<file path="src/rtl/serial_endpoint_pkg.sv">
// Shared state encodings and address helpers for the serial endpoint.
// No timing of its own; imported by the endpoint and its TX queue.
package serial_endpoint_pkg;

  typedef enum logic [1:0] {
    TX_IDLE,
    TX_START,
    TX_DATA,
    TX_GAP
  } tx_state_t;

  typedef enum logic [1:0] {
    RX_IDLE,
    RX_SHIFT,
    RX_CHECK
  } rx_state_t;

  // Broadcast destination: all ones in the low addr_w bits.
  function automatic logic [63:0] broadcast_addr(input int unsigned addr_w);
    logic [63:0] ones;
    ones = '1;
    return ones >> (64 - addr_w);
  endfunction

endpackage

</file>
<file path="src/rtl/serial_endpoint_frame_fifo.sv">
// Synchronous frame queue, head visible on dout; push/pop take effect on the clock edge.
// Push while full and pop while empty are ignored; level counts held frames.
module frame_fifo
  import serial_endpoint_pkg::*;
#(
  parameter int WIDTH = 16,
  parameter int DEPTH = 4
) (
  input  logic                     clk,
  input  logic                     rst,
  input  logic                     push,
  input  logic [WIDTH-1:0]         din,
  input  logic                     pop,
  output logic [WIDTH-1:0]         dout,
  output logic                     full,
  output logic                     empty,
  output logic [$clog2(DEPTH):0]   level
);

  localparam int PTR_W = $clog2(DEPTH);
  localparam logic [PTR_W:0] FULL_CNT = DEPTH[PTR_W:0];

  logic [WIDTH-1:0] mem [DEPTH];
  logic [PTR_W-1:0] wr_ptr;
  logic [PTR_W-1:0] rd_ptr;
  logic [PTR_W:0]   count;
  logic             do_push;
  logic             do_pop;

  assign full    = (count == FULL_CNT);
  assign empty   = (count == '0);
  assign level   = count;
  assign dout    = mem[rd_ptr];
  assign do_push = push && !full;
  assign do_pop  = pop && !empty;

  always_ff @(posedge clk) begin
    if (do_push) begin
      mem[wr_ptr] <= din;
    end
  end

  always_ff @(posedge clk) begin
    if (!rst) begin
      wr_ptr <= '0;
      rd_ptr <= '0;
      count  <= '0;
    end else begin
      if (do_push) begin
        wr_ptr <= wr_ptr + 1'b1;
      end
      if (do_pop) begin
        rd_ptr <= rd_ptr + 1'b1;
      end
      case ({do_push, do_pop})
        2'b10:   count <= count + 1'b1;
        2'b01:   count <= count - 1'b1;
        default: count <= count;
      endcase
    end
  end

endmodule

</file>
<file path="src/rtl/serial_endpoint.sv">
// Queued 1-bit frame serializer plus address-filtering deserializer; push-to-rx_valid over loopback is FRAME_W+3 cycles.
// tx_ready drops when the queue is full; SERIAL_ENDPOINT_PROMISC_EN adds a promisc input that skips the destination check.
module serial_endpoint
  import serial_endpoint_pkg::*;
#(
  parameter int                FRAME_W     = 16,
  parameter int                SFD_W       = 4,
  parameter int                ADDR_W      = 4,
  parameter logic [SFD_W-1:0]  SFD_PATTERN = 4'hA,
  parameter logic [ADDR_W-1:0] MAC_ADDRESS = '0,
  parameter int                TXQ_DEPTH   = 4
) (
  input  logic                         clk,
  input  logic                         rst,
  input  logic [FRAME_W-1:0]           tx_frame,
  input  logic                         tx_valid,
  output logic                         tx_ready,
  output logic [$clog2(TXQ_DEPTH):0]   tx_level,
  output logic                         tx_bit,
  output logic                         tx_busy,
  input  logic                         rx_bit,
`ifdef SERIAL_ENDPOINT_PROMISC_EN
  input  logic                         promisc,
`endif
  output logic [FRAME_W-1:0]           rx_frame,
  output logic                         rx_valid,
  output logic [7:0]                   rx_drop_cnt
);

  localparam int                CNT_W = $clog2(FRAME_W);
  localparam logic [CNT_W-1:0]  LAST  = CNT_W'(FRAME_W - 1);
  localparam logic [ADDR_W-1:0] BCAST = ADDR_W'(broadcast_addr(ADDR_W));

  logic               fifo_full;
  logic               fifo_empty;
  logic               fifo_pop;
  logic [FRAME_W-1:0] fifo_dout;

  tx_state_t          tx_state, tx_state_nxt;
  logic [FRAME_W-1:0] tx_sh, tx_sh_nxt;
  logic [CNT_W-1:0]   tx_cnt, tx_cnt_nxt;
  logic               tx_bit_nxt;

  rx_state_t          rx_state, rx_state_nxt;
  logic [FRAME_W-1:0] rx_sh, rx_sh_nxt;
  logic [CNT_W-1:0]   rx_cnt, rx_cnt_nxt;
  logic               rx_prev;
  logic [FRAME_W-1:0] rx_frame_nxt;
  logic               rx_valid_nxt;
  logic [7:0]         rx_drop_nxt;
  logic [SFD_W-1:0]   rx_sfd;
  logic [ADDR_W-1:0]  rx_dst;
  logic               sfd_ok;
  logic               addr_ok;

  assign tx_ready = !fifo_full;
  assign tx_busy  = (tx_state == TX_START) || (tx_state == TX_DATA);

  frame_fifo #(
    .WIDTH (FRAME_W),
    .DEPTH (TXQ_DEPTH)
  ) u_txq (
    .clk   (clk),
    .rst   (rst),
    .push  (tx_valid && tx_ready),
    .din   (tx_frame),
    .pop   (fifo_pop),
    .dout  (fifo_dout),
    .full  (fifo_full),
    .empty (fifo_empty),
    .level (tx_level)
  );

  always_ff @(posedge clk) begin
    if (!rst) begin
      tx_state <= TX_IDLE;
      tx_sh    <= '0;
      tx_cnt   <= '0;
      tx_bit   <= 1'b1;
    end else begin
      tx_state <= tx_state_nxt;
      tx_sh    <= tx_sh_nxt;
      tx_cnt   <= tx_cnt_nxt;
      tx_bit   <= tx_bit_nxt;
    end
  end

  // A pending frame leaves GAP straight for START so back-to-back frames keep a single idle bit.
  always_comb begin
    tx_state_nxt = tx_state;
    tx_sh_nxt    = tx_sh;
    tx_cnt_nxt   = tx_cnt;
    tx_bit_nxt   = 1'b1;
    fifo_pop     = 1'b0;
    unique case (tx_state)
      TX_IDLE, TX_GAP: begin
        if (!fifo_empty) begin
          fifo_pop     = 1'b1;
          tx_sh_nxt    = fifo_dout;
          tx_bit_nxt   = 1'b0;
          tx_state_nxt = TX_START;
        end else begin
          tx_state_nxt = TX_IDLE;
        end
      end
      TX_START: begin
        tx_bit_nxt   = tx_sh[FRAME_W-1];
        tx_sh_nxt    = {tx_sh[FRAME_W-2:0], 1'b0};
        tx_cnt_nxt   = '0;
        tx_state_nxt = TX_DATA;
      end
      TX_DATA: begin
        if (tx_cnt == LAST) begin
          tx_state_nxt = TX_GAP;
        end else begin
          tx_bit_nxt = tx_sh[FRAME_W-1];
          tx_sh_nxt  = {tx_sh[FRAME_W-2:0], 1'b0};
          tx_cnt_nxt = tx_cnt + 1'b1;
        end
      end
      default: tx_state_nxt = TX_IDLE;
    endcase
  end

  assign rx_sfd = rx_sh[FRAME_W-1 -: SFD_W];
  assign rx_dst = rx_sh[FRAME_W-SFD_W-1 -: ADDR_W];
  assign sfd_ok = (rx_sfd == SFD_PATTERN);

`ifdef SERIAL_ENDPOINT_PROMISC_EN
  assign addr_ok = promisc || (rx_dst == MAC_ADDRESS) || (rx_dst == BCAST);
`else
  assign addr_ok = (rx_dst == MAC_ADDRESS) || (rx_dst == BCAST);
`endif

  always_ff @(posedge clk) begin
    if (!rst) begin
      rx_state    <= RX_IDLE;
      rx_sh       <= '0;
      rx_cnt      <= '0;
      rx_prev     <= 1'b1;
      rx_frame    <= '0;
      rx_valid    <= 1'b0;
      rx_drop_cnt <= '0;
    end else begin
      rx_state    <= rx_state_nxt;
      rx_sh       <= rx_sh_nxt;
      rx_cnt      <= rx_cnt_nxt;
      rx_prev     <= rx_bit;
      rx_frame    <= rx_frame_nxt;
      rx_valid    <= rx_valid_nxt;
      rx_drop_cnt <= rx_drop_nxt;
    end
  end

  // Only a 1->0 transition starts a frame, so a stuck-low line cannot retrigger.
  always_comb begin
    rx_state_nxt = rx_state;
    rx_sh_nxt    = rx_sh;
    rx_cnt_nxt   = rx_cnt;
    rx_frame_nxt = rx_frame;
    rx_valid_nxt = 1'b0;
    rx_drop_nxt  = rx_drop_cnt;
    unique case (rx_state)
      RX_IDLE: begin
        if (!rx_bit && rx_prev) begin
          rx_cnt_nxt   = '0;
          rx_state_nxt = RX_SHIFT;
        end
      end
      RX_SHIFT: begin
        rx_sh_nxt  = {rx_sh[FRAME_W-2:0], rx_bit};
        rx_cnt_nxt = rx_cnt + 1'b1;
        if (rx_cnt == LAST) begin
          rx_state_nxt = RX_CHECK;
        end
      end
      RX_CHECK: begin
        rx_state_nxt = RX_IDLE;
        if (sfd_ok && addr_ok) begin
          rx_frame_nxt = rx_sh;
          rx_valid_nxt = 1'b1;
        end else if (rx_drop_cnt != 8'hFF) begin
          rx_drop_nxt = rx_drop_cnt + 8'd1;
        end
      end
      default: rx_state_nxt = RX_IDLE;
    endcase
  end

endmodule

</file>
<file path="config.mk">
export PLATFORM = asap7
export DESIGN_NAME = serial_endpoint
export DESIGN_NICKNAME = d
export VERILOG_FILES = /design/src/rtl/serial_endpoint_pkg.sv /design/src/rtl/serial_endpoint_frame_fifo.sv /design/src/rtl/serial_endpoint.sv
export SDC_FILE = /design/constraint.sdc
export NUM_CORES = 1
export LEC_CHECK = 0
export BUFFER_PORTS_ARGS = -buffer_cell BUFx2_ASAP7_75t_R
export CAP_MARGIN = 20
export CORE_MARGIN = 3
export CORE_UTILIZATION = 32
export CORNER = BC
export DETAILED_ROUTE_END_ITERATION = 10
export SLEW_MARGIN = 20
export SYNTH_ARGS = -nofsm -noshare
export SYNTH_HDL_FRONTEND = slang
export SYNTH_SLANG_ARGS = --single-unit
</file>
<file path="constraint.sdc">
# times in ps, capacitances in fF
create_clock -name clk -period 235 [get_ports clk]
set_input_delay 11.75 -clock clk [delete_from_list [all_inputs] [get_ports clk]]
set_output_delay 11.75 -clock clk [all_outputs]
set_load 0.5 [all_outputs]
</file>
==> results of run 1 <==
[worst max-delay path by stage]
| stage | startpoint | endpoint | slack [ps] | cells after the start |
|---|---|---|---|---|
| 3_3_place_gp | rx_sh[10]$_SDFFE_PN0P_ | rx_frame[8]$_SDFFE_PN0P_ | 33 | 5 |
| 3_5_place_dp | rx_sh[10]$_SDFFE_PN0P_ | rx_frame[14]$_SDFFE_PN0P_ | 31 | 5 |
| 6_report | tx_state[0]$_SDFFE_PN0P_ | tx_busy | 24 | 3 |
| 2_1_floorplan | tx_state[0]$_SDFFE_PN0P_ | tx_cnt[1]$_SDFFE_PN0P_ | 54 | 5 |
| 5_1_grt | tx_state[0]$_SDFFE_PN0P_ | tx_busy | 13 | 3 |
| 4_1_cts | tx_state[0]$_SDFFE_PN0P_ | tx_busy | 21 | 3 |
[worst min-delay path: stages]
cell	delay (ps)
BUFx2	10
BUFx2	16
INVx1	9
OR3x1	14
NAND2x1	6
AND4x1	11
[cell type report]
class / instances / area [sq um] / share of cell area
Clock inverter: 9 / 1.531 / 0.01386
Timing Repair Buffer: 144 / 10.80 / 0.09783
Tap cell: 124 / 3.616 / 0.03274
Inverter: 103 / 4.578 / 0.04146
Sequential cell: 144 / 41.99 / 0.3802
Multi-Input combinational cell: 432 / 42.49 / 0.3847
Clock buffer: 23 / 5.424 / 0.04912
[sequential cells by signal, indices dropped and copies added (netlist names), named ones only]
register / count
rx_cnt: 4
rx_valid: 1
u_txq.wr_ptr: 2
rx_state: 2
tx_sh: 16
u_txq.mem: 64
tx_cnt: 4
rx_frame: 16
tx_state: 2
u_txq.rd_ptr: 2
rx_prev: 1
u_txq.level: 3
rx_drop_cnt: 8
rx_sh: 16
tx_bit: 1
[cell families after synthesis]
logic type,Yosys count,synth area share
AO/OA/AOI/OAI,201,0.2246
XOR/XNOR,4,0.006857
buffers and inverters,148,0.09709
flip-flops,144,0.4488
AND/OR/NAND/NOR,227,0.2227
[timing repair]
action / 4_1_cts / 5_1_grt
endpoints found under the hold margin: 80 / 0
setup endpoints to repair: 0 / 0
hold buffers: 85 / 0
[cell usage after synthesis (3+ instances only)]
cell / count
OAI21x1: 8
BUFx3: 10
AOI21x1: 7
AND2x2: 10
AO21x1: 71
OR4x1: 5
BUFx4f: 3
INVx1: 100
NOR2x1: 86
OA211x2: 78
NAND2x1: 60
OR2x2: 3
OR3x1: 38
BUFx2: 27
BUFx12f: 5
OA21x2: 34
AND3x1: 12
DFFHQNx1: 144
[per-layer routing]
layer  wire (um)  global-route usage  up-vias
M5            39             0.01102        0
M1             -                   -     2629
M7             0                   0        -
M3           773             0.07484      163
M6             0                   0        0
M4           108             0.01695       37
M2           751             0.08577     3268
[report_power, final]
group          internal, mW  switching (mW)  total [mW]
Combinational         0.468           0.351       0.819
Sequential             1.27           0.154        1.42
Clock                 0.690           0.419        1.11
Total                  2.43           0.924        3.35
==> flow_metrics.py, run 1 <==
metrics = {
    "worst_setup_path": {
        "crit_required_ps": 223,
        "endpoint_kind": "primary output",
        "critPathBufInv": 2,
        "path_cells": "XNOR2x2 -> INVx4 -> BUFx2",
        "worstSetupStartpointType": "register",
        "crit_fanout": 26,
        "cpPeakStageDelay_ps": 47,
        "crit_arrival_ps": 199,
        "r2r-end": "rx_frame[8]$_SDFFE_PN0P_",
        "critPathSlowestCell": "DFFHQNx1",
        "r2r_start": "rx_sh[8]$_SDFFE_PN0P_",
        "rrSetupSlack_ps": 26,
        "cp_top_family": "flip-flops",
        "critical_path_class": "reg -> out",
        "reg2reg_depth": 5,
    },
    "clock_tree": {
        "cts.sinks": 144,
        "clk_latency_ps": 64,
        "cts_inserted_buffers": 17,
        "cts_setup_buffers": 0,
        "cts_tree": "done",
        "cts-root-buf": "BUFx4",
        "cts.reportedPaths.clkPinSlew_ps": 13,
        "cts_resized": 0,
        "cts_buffer_depth": 2,
        "h-tree-depth": 4,
    },
    "drt": {
        "wirelength_um": 1672,
        "vias": 6097,
        "drt_iter0_markers": 127,
        "wl_per_cell_um": 1.708,
        "final_antenna_net_count": 0,
        "drtPass1Iterations": 3,
        "avgViaCountPerCell": 6.228,
        "post-route-drc-count": 0,
    },
    "hold_path": {
        "hold_path_class": "in -> reg",
        "hold_path.startpoint": "tx_valid",
        "hold_end": "u_txq.level[2]$_SDFFE_PN0P_",
        "min_path_cells": 6,
    },
    "final_layout": {
        "fin_area_sq_um": 110.4,
        "layout_commonest_cell": "DFFHQNx1",
        "final-instance-count-excl-fill": 979,
        "area_growth_pct": 18.03,
        "layout_common_cells": "DFFHQNx1 (144), BUFx2 (136), INVx1 (100)",
        "fin_util": 0.3866,
        "nets": 862,
        "antenna_cells": 0,
        "drive_gt1_frac": 0.3696,
        "fillers": 1402,
    },
    "timing": {
        "holdWs_ps": 3.247,
        "finalMaxSlewViolations": 0,
        "rsz0062_at_grt": "false",
        "timing.final.crit_share": 0.8963,
        "setup_ws_ps": 24.37,
        "fmax_mhz": 4748,
        "setup-tns-final_ps": 0,
        "fin_worst_skew_ps": 5.213,
        "setup_viol": 0,
        "worst_pin_slew_ps": 89.90,
        "hold_viol_final": 0,
        "finalCriticalPeriod_ps": 210.6,
        "timing.slew.headroom": 0.7191,
    },
    "run_status": {
        "status": "finished clean",
    },
    "global_route": {
        "grt_max_degree": 44,
        "grt.total_usage": 0.03881,
        "grt_pass1_wl_um": 2720,
        "grt_pass1_vias": 5796,
        "overflow": 0,
    },
    "power_and_ir_drop": {
        "p_leak_nw": 68.53,
        "total_power_mw": 3.352,
        "p_per_area_nw_per_um2": 30360,
        "vdd_drop_max_mv": 8.200,
    },
    "logic_synthesis": {
        "yosys.area.top_type_share": 0.4488,
        "synth_cell_types": 33,
        "synth_seq_cells": 144,
        "yosys_most_used_dff": "DFFHQNx1",
        "synth_area_leaders": "DFFHQNx1 (45%), OA211x2 (9.7%), NOR2x1 (8.0%)",
        "ys_seq_area_frac": 0.4488,
        "synth_nets": 744,
        "ys_warn_count": 1,
        "synth_top_area_cell": "DFFHQNx1",
        "async_reset_ff_frac": 0,
        "syn-cell-area_sq_um": 93.56,
        "synthCells": 724,
        "avgSynthCellArea_sq_um": 0.1292,
    },
    "placed_design": {
        "io_buffer_count": 50,
        "placed_area_sq_um": 97.28,
        "dpl.cell_count": 862,
        "hpwl_um": 1088,
        "post-place-ws_ps": 31.15,
        "place.gp.congestion": 0.5070,
    },
    "die": {
        "die_h_um": 23.10,
        "num_rows": 62,
        "core_sq_um": 285.7,
        "start_util": 0.3275,
        "die-area_sq_um": 533.5,
        "ios": 51,
        "fp.dieW_um": 23.10,
    },
    "job": {
        "max-cap-violations": 0,
    },
}
Note: power is estimated with default switching activity, not from simulation.
==> run 2: changes to the inputs <==
- PLACE_DENSITY_LB_ADDON: unset -> 0.08
==> run 2 against run 1 <==
Net effect: non-clock buffer count is 5 higher; critical path type unchanged; maximum frequency down 3.8%; critical endpoint unchanged; flip-flop and latch count stayed put; sequential power about the same; via count increased by 0.75%; power about the same; largest power group unchanged; global-route usage is 0.31 points higher.
==> flow_metrics.py, run 2 (synthesized netlist as in run 1, its figures left out) <==
metrics = {
    "run_status": {
        "status": "finished clean",
    },
    "worst_setup_path": {
        "crit_arrival_ps": 207,
        "worstSetupStartpointType": "register",
        "crit_fanout": 26,
        "startpoint": "tx_state[0]$_SDFFE_PN0P_",
        "r2r_start": "u_txq.level[0]$_SDFFE_PN0P_",
        "cp_top_family": "buffers and inverters",
        "critical_path_class": "reg -> out",
        "cpPeakStageDelay_ps": 47,
        "path_cells": "XNOR2x2 -> INVx4 -> BUFx2",
        "crit_required_ps": 223,
        "endpoint_kind": "primary output",
        "critPathSlowestCell": "DFFHQNx1",
        "critPathBufInv": 2,
    },
    "drt": {
        "post-route-drc-count": 0,
        "m3_wirelength_um": 857,
        "vias": 6143,
        "drtPass1Iterations": 3,
        "wirelength_um": 1857,
        "drt_iter0_markers": 105,
        "wl_per_cell_um": 1.887,
        "final_antenna_net_count": 0,
        "avgViaCountPerCell": 6.243,
        "wl_m2_um": 862,
        "dr_wl_m4_um": 92,
    },
    "clock_tree": {
        "cts_tree": "done",
        "cts-root-buf": "BUFx4",
        "cts_buffer_depth": 2,
        "h-tree-depth": 4,
        "cts_setup_buffers": 0,
        "cts_resized": 0,
        "cts.sinks": 144,
        "cts.reportedPaths.clkPinSlew_ps": 12,
        "cts_inserted_buffers": 17,
        "clk_latency_ps": 64,
        "cts_hold_buf": 82,
    },
    "global_route": {
        "grt.total_usage": 0.04196,
        "grt_max_degree": 39,
        "grt_pass1_wl_um": 2923,
        "globalRoutem4Util": 0.01383,
        "use_m3": 0.08042,
        "grtUsagem2": 0.09666,
        "grt_busiest_layer": "M2",
        "overflow": 0,
        "grt_pass1_vias": 5844,
    },
    "timing": {
        "hold_viol_final": 0,
        "worst_pin_slew_ps": 101.2,
        "setup_viol": 0,
        "finalMaxSlewViolations": 0,
        "finalCriticalPeriod_ps": 219.0,
        "setup_ws_ps": 16.03,
        "timing.slew.headroom": 0.6838,
        "setup-tns-final_ps": 0,
        "holdWs_ps": 1.812,
        "fmax_mhz": 4567,
        "rsz0062_at_grt": "false",
        "timing.final.crit_share": 0.9318,
        "fin_worst_skew_ps": 5.332,
    },
    "hold_path": {
        "hold_path_class": "in -> reg",
        "hold_path.startpoint": "tx_frame[10]",
    },
    "power_and_ir_drop": {
        "vdd_drop_max_mv": 7.336,
        "pwr-share-clk": 0.326,
        "p_leak_nw": 69.12,
        "power.switching_mw": 0.9611,
        "power_frac_seq": 0.425,
        "p_int_mw": 2.390,
        "p_comb_frac": 0.248,
        "swShare": 0.2867,
        "p_per_area_nw_per_um2": 30120,
    },
    "die": {
        "fp.dieW_um": 23.10,
        "start_util": 0.3275,
        "core_sq_um": 285.7,
        "num_rows": 62,
        "die-area_sq_um": 533.5,
        "ios": 51,
        "die_h_um": 23.10,
    },
    "final_layout": {
        "nets": 867,
        "final-instance-count-excl-fill": 984,
        "drive_gt1_frac": 0.3733,
        "antenna_cells": 0,
        "top_register": "u_txq.mem",
        "area_growth_pct": 18.93,
        "layout_common_cells": "DFFHQNx1 (144), BUFx2 (134), INVx1 (100)",
        "layout_commonest_cell": "DFFHQNx1",
        "largest_reg_flops": 64,
    },
    "placed_design": {
        "post-place-ws_ps": 27.49,
        "io_buffer_count": 50,
        "place.gp.congestion": 0.5026,
        "hpwl_um": 1252,
        "dpl.cell_count": 868,
    },
    "job": {
        "max-cap-violations": 0,
    },
}
-- run 2: changes by cell type in the layout (fill, tap and decap cells not counted) --
cell          before  now
CKINVDCx5p33       2    4
INVx3              3    1
BUFx24             4    3
INVx8              0    1
BUFx3              6   10
BUFx4f             0    1
INVx6              1    3
BUFx2            136  134
INVx5              2    0
BUFx6f             3    5
-- run 2: cell type report --
| class | instances | area, sq um |
|---|---|---|
| clock inverter | 10 | 2.202 |
| inverter | 103 | 4.578 |
| timing repair buffer | 149 | 11.37 |
| multi-input combinational | 432 | 42.49 |
| sequential | 144 | 41.99 |
| tap | 124 | 3.616 |
| fill | 1448 | 174.4 |
| clock buffer | 22 | 5.030 |
-- run 2: stage by stage --
stage | util | power (mW) | cell area [sq um]
finish | 0.3895 | 3.352 | 111.3
floorplan | - | 2.181 | 93.56
CTS | 0.3890 | 3.374 | 111.1
global placement | 0.3428 | 2.224 | 97.92
detailed placement | 0.3428 | 2.231 | 97.92
global route | 0.3895 | 3.455 | 111.3
-- run 2: layer usage --
metal	vias up	part of all wire
M4	35	0.050
M2	3312	0.46
M3	157	0.46
M1	2639	-
M5	0	0.024
M7	-	0
M6	0	0
-- run 2: worst paths after layout --
| check | depth (start not counted) | slack (ps) | endpoint |
|---|---|---|---|
| max | 3 | 16 | tx_busy |
| min | 5 | 2 | u_txq.mem[1][10]$_DFFE_PP_ |
| max reg2reg | 6 | 26 | u_txq.mem[3][8]$_DFFE_PP_ |
| min reg2reg | 1 | 37 | rx_frame[8]$_SDFFE_PN0P_ |
-- run 2: power groups by stage --
stage               registers, mW  logic, mW  clock network [mW]
finish                       1.43      0.833                1.09
global route                 1.44      0.879                1.14
CTS                          1.43      0.837                1.11
detailed placement           1.46      0.774                   0
global placement             1.46      0.767                   0
floorplan                    1.44      0.742                   0
-- run 2: worst register-to-register path, stage by stage (launching register included) --
cell and delay (ps):
DFFHQNx1 54, NAND2x1 23, OA211x2 28, AND2x4 29
NOR2x1 43, AO21x1 18, BUFx2 13
